--- config.mk ---
export PLATFORM = ihp-sg13g2
export DESIGN_NAME = tsn_sp_grant_fsm
export DESIGN_NICKNAME = d
export VERILOG_FILES = /design/src/rtl/tsn_sp_grant_fsm.sv
export SDC_FILE = /design/constraint.sdc
export NUM_CORES = 1
export LEC_CHECK = 0
export BUFFER_PORTS_ARGS = -buffer_cell sg13g2_buf_2
export CAP_MARGIN = 20
export CORE_MARGIN = 22
export CORE_UTILIZATION = 39
export CTS_CLUSTER_SIZE = 7
export DETAILED_ROUTE_END_ITERATION = 8
export GPL_TIMING_DRIVEN = 0
export HOLD_SLACK_MARGIN = 0.02
export PLACE_DENSITY = 0.66
export SYNTH_ARGS = -nofsm -noshare
export SYNTH_HDL_FRONTEND = slang
export SYNTH_SLANG_ARGS = --single-unit
export TNS_END_PERCENT = 20
--- constraint.sdc ---
create_clock -name i_clk -period 1.15 [get_ports i_clk]
set_clock_uncertainty 0.15 [all_clocks]
set_input_delay 0.1725 -clock i_clk [delete_from_list [all_inputs] [get_ports i_clk]]
set_output_delay 0.1725 -clock i_clk [all_outputs]
set_load 0.02 [all_outputs]
--- src/rtl/tsn_sp_grant_fsm.sv ---
// Strict-priority grant stage behind the Qav credit manager.
// Grants one queue per frame, holds it until the last beat, then enforces an inter-frame gap.
module tsn_sp_grant_fsm #(
    parameter int PORT_FIFO_PRI_NUM = 8,
    parameter int WAIT_TIMEOUT      = 64,
    parameter int IFG_CYCLES        = 2
) (
    input  logic                       i_clk,
    input  logic                       i_rst,
    input  logic [PORT_FIFO_PRI_NUM:0] i_queque,
    input  logic                       i_queque_vld,
    input  logic [PORT_FIFO_PRI_NUM:0] i_fifoc_empty,
    input  logic [PORT_FIFO_PRI_NUM:0] i_gate_state,
    input  logic                       i_pmac_tx_axis_valid,
    input  logic                       i_pmac_tx_axis_ready,
    input  logic                       i_pmac_tx_axis_last,
    output logic [PORT_FIFO_PRI_NUM:0] o_scheduing_rst,
    output logic                       o_scheduing_rst_vld,
    output logic                       o_busy,
    output logic                       o_timeout_err
);

    localparam int W = PORT_FIFO_PRI_NUM + 1;
    localparam logic [15:0] TO_LAST  = 16'(WAIT_TIMEOUT - 1);
    localparam logic [15:0] GAP_LAST = 16'(IFG_CYCLES - 1);

    typedef enum logic [1:0] {
        IDLE,
        WAIT_SOF,
        TX,
        GAP
    } state_t;

    state_t         state;
    logic [W-1:0]   cand;
    logic [W-1:0]   eligible;
    logic [W-1:0]   grant;
    logic [15:0]    cnt;
    logic [15:0]    cnt_inc;
    logic           beat;

    assign eligible = cand & i_gate_state & ~i_fifoc_empty;
    assign beat     = i_pmac_tx_axis_valid & i_pmac_tx_axis_ready;
    assign cnt_inc  = (cnt == 16'hFFFF) ? cnt : cnt + 16'd1;
    assign o_busy   = (state != IDLE);

    // Later (higher) indices overwrite, so the highest eligible bit wins.
    always_comb begin
        grant = '0;
        for (int i = 0; i < W; i++) begin
            if (eligible[i]) begin
                grant    = '0;
                grant[i] = 1'b1;
            end
        end
    end

    always_ff @(posedge i_clk or negedge i_rst) begin
        if (!i_rst) begin
            state               <= IDLE;
            cand                <= '0;
            cnt                 <= '0;
            o_scheduing_rst     <= '0;
            o_scheduing_rst_vld <= 1'b0;
            o_timeout_err       <= 1'b0;
        end else begin
            if (i_queque_vld)
                cand <= i_queque;
            o_scheduing_rst_vld <= 1'b0;
            o_timeout_err       <= 1'b0;
            unique case (state)
                IDLE: begin
                    if (|eligible) begin
                        o_scheduing_rst     <= grant;
                        o_scheduing_rst_vld <= 1'b1;
                        cnt                 <= '0;
                        state               <= WAIT_SOF;
                    end
                end
                WAIT_SOF: begin
                    // A beat on the terminal-count cycle wins over the timeout.
                    if (beat) begin
                        cnt   <= '0;
                        state <= i_pmac_tx_axis_last ? GAP : TX;
                    end else if (cnt_inc >= TO_LAST) begin
                        o_timeout_err <= 1'b1;
                        cnt           <= '0;
                        state         <= IDLE;
                    end else begin
                        cnt <= cnt_inc;
                    end
                end
                TX: begin
                    if (beat && i_pmac_tx_axis_last) begin
                        cnt   <= '0;
                        state <= GAP;
                    end
                end
                GAP: begin
                    if (cnt >= GAP_LAST) begin
                        cnt   <= '0;
                        state <= IDLE;
                    end else begin
                        cnt <= cnt_inc;
                    end
                end
                default: state <= IDLE;
            endcase
        end
    end

endmodule
Word level (Yosys, flattened, before mapping)

Cells that the tools add are included.

Input bits: 33
Word-level logic and storage cells: 56
Register bits: 38
Output and inout port bits: 12

Reductions and logical operators: 7
Magnitude comparators: 2
Equality and inequality tests: 8
Multiplexer cells: 28
Bitwise gates (word level): 4
$add $sub $neg: 1

Operators with widths:

| kind                  | count |
|---|---|
| $mux 16               | 6 |
| $pmux 16 s4           | 1 |
| $mux 9                | 7 |
| $and 9x9->9           | 2 |
| $add 16x1->16 const B | 1 |
| $eq 16x16->1 const B  | 1 |
| $ge 16x1->1 const B   | 1 |
| $ge 16x6->1 const B   | 1 |
| $mux 2                | 6 |
| $not 9->9             | 1 |
| $reduce_or 9->1       | 1 |
| $pmux 2 s4            | 1 |
| $mux 1                | 7 |
| $ne 2x2->1 const B    | 3 |
| $eq 2x2->1 const B    | 2 |
| $reduce_and 2->1      | 2 |
| $reduce_and 4->1      | 1 |
| $ne 3x3->1 const B    | 1 |
| $eq 2x1->1 const B    | 1 |
| $logic_not 2->1       | 1 |
| $reduce_bool 2->1     | 1 |
| $and 1x1->1           | 1 |
| $logic_and 1x1->1     | 1 |

Depth between registers and ports, before layout

Depth in word-level cells: 11
Mapped depth: 6
Mapped depth without buffers: 5

Least setup slack after synthesis

Ideal clock, no wire load.

Kind: in2reg
Start point: input port i_fifoc_empty[8]
End point: register cnt[5]
Stages: 5
Data arrival time: 821 ps
Path slack: 38 ps
Required time: 859 ps
Buffers on the path: 1
Library setup time: 141 ps
Cells stage by stage: nand3b_1 -> and4_1 -> buf_8 -> nand3_1 -> a221oi_1

Word-level cells in the longest chain between the ends: 5

RTL lines:

| what                              | RTL line | source |
|---|---|---|
| start: declaration                | 12       | `input logic [PORT_FIFO_PRI_NUM:0] i_fifoc_empty,` |
| $not 9->9                         | 42       | `assign eligible = cand & i_gate_state & ~i_fifoc_empty;` |
| $and 9x9->9                       | 42       |  |
| $reduce_or 9->1                   | 73       | `if (\|eligible) begin` |
| $ne 2x2->1 (no source line)       | n/a      |  |
| $reduce_and 2->1 (no source line) | n/a      |  |
| end signal: assignment            | 90       | `cnt <= cnt_inc;` |
| end signal: assignment            | 104      | `cnt <= cnt_inc;` |
| end: declaration                  | 38       | `logic [15:0] cnt;` |

Every way passes these cells.
A chain may end at the register's enable or synchronous reset.

Final worst setup path

Start point: register cand[8]
End point: register o_scheduing_rst[2]

Word-level cells in the longest chain between the ends: 4
Elaborated cells between the ends (all ways): 5
Those cells by class: 1 x mux; 2 x bitwise; 2 x reduce/logical

RTL lines:

| what                              | RTL line | source |
|---|---|---|
| start: declaration                | 35       | `logic [W-1:0] cand;` |
| start signal: assignment          | 68       | `cand <= i_queque;` |
| $and 9x9->9 (*) (2 in series)     | 42       |  |
| $reduce_or 9->1                   | 73       |  |
| $reduce_and 2->1 (no source line) | n/a      |  |
| end signal: assignment            | 74       | `o_scheduing_rst <= grant;` |
| end: declaration                  | 17       | `output logic [PORT_FIFO_PRI_NUM:0] o_scheduing_rst,` |

Every way passes the cells marked *; elsewhere a longest branch is shown, timed or not.

==> impl_results.md <==
* Period minus WS final at 1.11 ns
* Pwr Total at 3.36 mW
* Vias in the first global route at 1411
* Synth Area per Inst at 17.1 µm²
* Setup TNS at 0 ns
* Peak supply drop at 13800 µV
* Max H-tree Level at 2
* CP max stage cell: dfrbpq_2
* CP Cell Sequence: nand3b_1 > and4_1 > buf_8 > buf_8 > buf_8 > nand4_1 > nand3_1
* Pins over their fanout limit at 0
* Wire per inst at 24.2 µm
* CP Data Arrival Time at 1.03 ns
* Initial Utilization at 41.0%
* GRT Overall Usage at 4.80%
* Area leader, netlist: dfrbpq_1
* ANT cells at 0
* Yosys reg bits at 28
* Core Footprint at 6590 µm²
* Buf+Inv Stages, Crit Path at 3
* Clock Path Buffers at 2
* Die Area at 16200 µm²
* Area share of the largest cell type after synthesis at 50.7%
* Drt total wl at 5880 µm
* Tightest hold margin at 0.0396 ns
* Yosys cell types at 26
* Worst-margin pin slew at 0.235 ns
* # rows at 21
* IO buf count at 43
* Status: completed
* Worst-skew pair later-pin latency at 0.20 ns
* Seq/Total Area, Yosys at 50.7%
* CP max stage delay at 0.20 ns
* Period Utilization, post-route at 96.3%
* RSZ-0062 raised after global routing: yes
* Filler cell count at 368
* Fmax at 903 MHz
* DP HPWL at 4550 µm
* Top post-synthesis cells by count: dfrbpq_1 (28), nand3_1 (14), nand4_1 (13)
* CP endpoint kind: flop
* CP Max Fanout at 8
* Total grt overflow at 0
* Crit path kind: flop to flop
* Startpoint Class: flop
* Number of well taps at 0
* Synth Instances at 158
* Post-synth top flop: dfrbpq_1
* Final Setup Violations at 0
* Top-count cell post-synth: dfrbpq_1
* Post-Syn Nets at 191
* Critical path's top delay family: simple AND/OR/NAND/NOR gates
* Post-synthesis cell area at 2710 µm²
* Antenna violation net count after detailed routing at 0
* Largest net degree at the start of global routing at 9
* HP Class: primary input to flop
* Routability Congestion at 0.547
* Power per cell area at 916 nW/µm²
* CTS tree: done
* Slew Limit Fails at 0
* CTS root buffer: buf_4
* Max cap viols at 0
* Final Hold Fails at 0
* DR iter-0 viols at 66
* Top cell by count, worst path: buf_8
* Vias per Instance at 5.86
* I/O pins at 45
* Top cells by area, synth: dfrbpq_1 (51%), mux2_1 (6.7%), nand4_1 (5.2%), nand3_1 (4.7%), nand3b_1 (4.2%)
* DR vias at 1424
* Clock Pin Slew Worst Setup and Hold Paths at 0.05 ns
* DRC at 0
* Leakage power at 208 nW
* Ys Warns at 1
* Area growth, synth to finish at 35.4%
* Drt first pass iters at 4
* Required time of the critical path at 1.07 ns
* Die height at 127 µm
* Initial antenna violation count at 0
* Worst slew margin relative to its limit at 90.6%
* Chip Width at 127 µm
* Fraction of layout cells with a size suffix above 1 at 28.4%
* Layout Nets at 278
* Num Clock Sinks at 28
* CTS Buf Count at 5
* Global-route wire length before repair at 8580 µm
-- placed cells by master, fill, tap and decap left out, types with 10 or more instances in the layout --
master     n
a21oi_1   12
buf_1     25
buf_2     44
dfrbpq_1  20
inv_1     11
mux2_1    10
nand3_1   14
nand4_1   13
-- through the flow --
step | worst slack [ns] | cell area, µm² | std cells | utilization, %
global placement | -0.168 | 3100 | 201 | 47.0
CTS | -0.0186 | 3480 | 231 | 52.8
global route | -0.0157 | 3660 | 243 | 55.6
detailed placement | -0.228 | 3180 | 212 | 48.2
finish | 0.0420 | 3660 | 243 | 55.6
floorplan | 0.0381 | 2710 | 158 | -
-- layer usage --
layer | vias to the layer above | track usage, % | wire length [µm]
Metal1 | 766 | - | -
Metal2 | 630 | 11.6 | 3180
Metal3 | 28 | 8.02 | 2590
Metal4 | 0 | 0 | 119
Metal5 | - | 0 | 0
-- report_power, final --
group | switching, mW | internal (mW) | total (mW)
clock | 0.198 | 0.161 | 0.359
sequential | 0.145 | 1.69 | 1.84
combinational | 0.570 | 0.593 | 1.16
-- flip-flops by register name (all words and copies together) (netlist names) --
register / count
state: 2
o_timeout_err: 1
o_scheduing_rst_vld: 1
o_scheduing_rst: 9
cnt: 6
cand: 9
-- area by class of cell --
type	count	area [µm²]	share of cell area [%]
multi-input cells	111	1200	32.8
clock buffers	5	72.6	1.98
flip-flops and latches	28	1390	37.8
plain buffers	7	102	2.77
inverters	12	70.8	1.93
repair buffers	80	829	22.6
-- final timing paths --
path                               startpoint                 end  slack (ns)  depth (start not counted)
setup / recovery                      cand[8]  o_scheduing_rst[2]        0.04                          7
hold / removal                   i_queque_vld             cand[1]        0.04                          2
setup reg to reg                      cand[8]  o_scheduing_rst[2]        0.04                          7
hold reg to reg            o_scheduing_rst[0]  o_scheduing_rst[0]        0.16                          2
max in group asynchronous               i_rst  o_scheduing_rst[2]        0.17                          4
min in group asynchronous               i_rst  o_scheduing_rst[4]        0.14                          2
-- repair_timing --
action / CTS / global route
hold endpoints to repair: 8 / 1
hold buffers: 8 / 1
resized for setup: 12 / 15
setup buffers: 6 / 11
cloned: 0 / 0
pin swaps: 7 / 11
endpoints found under the setup margin: 18 / 16
-- cell families after synthesis --
group / synth area share, %
flops: 50.7
simple gates: 28.8
buf+inv: 4.96
xor+xnor: 0.537
mux: 6.71
compound gates: 8.31
Power figures use the tool's default switching activity.
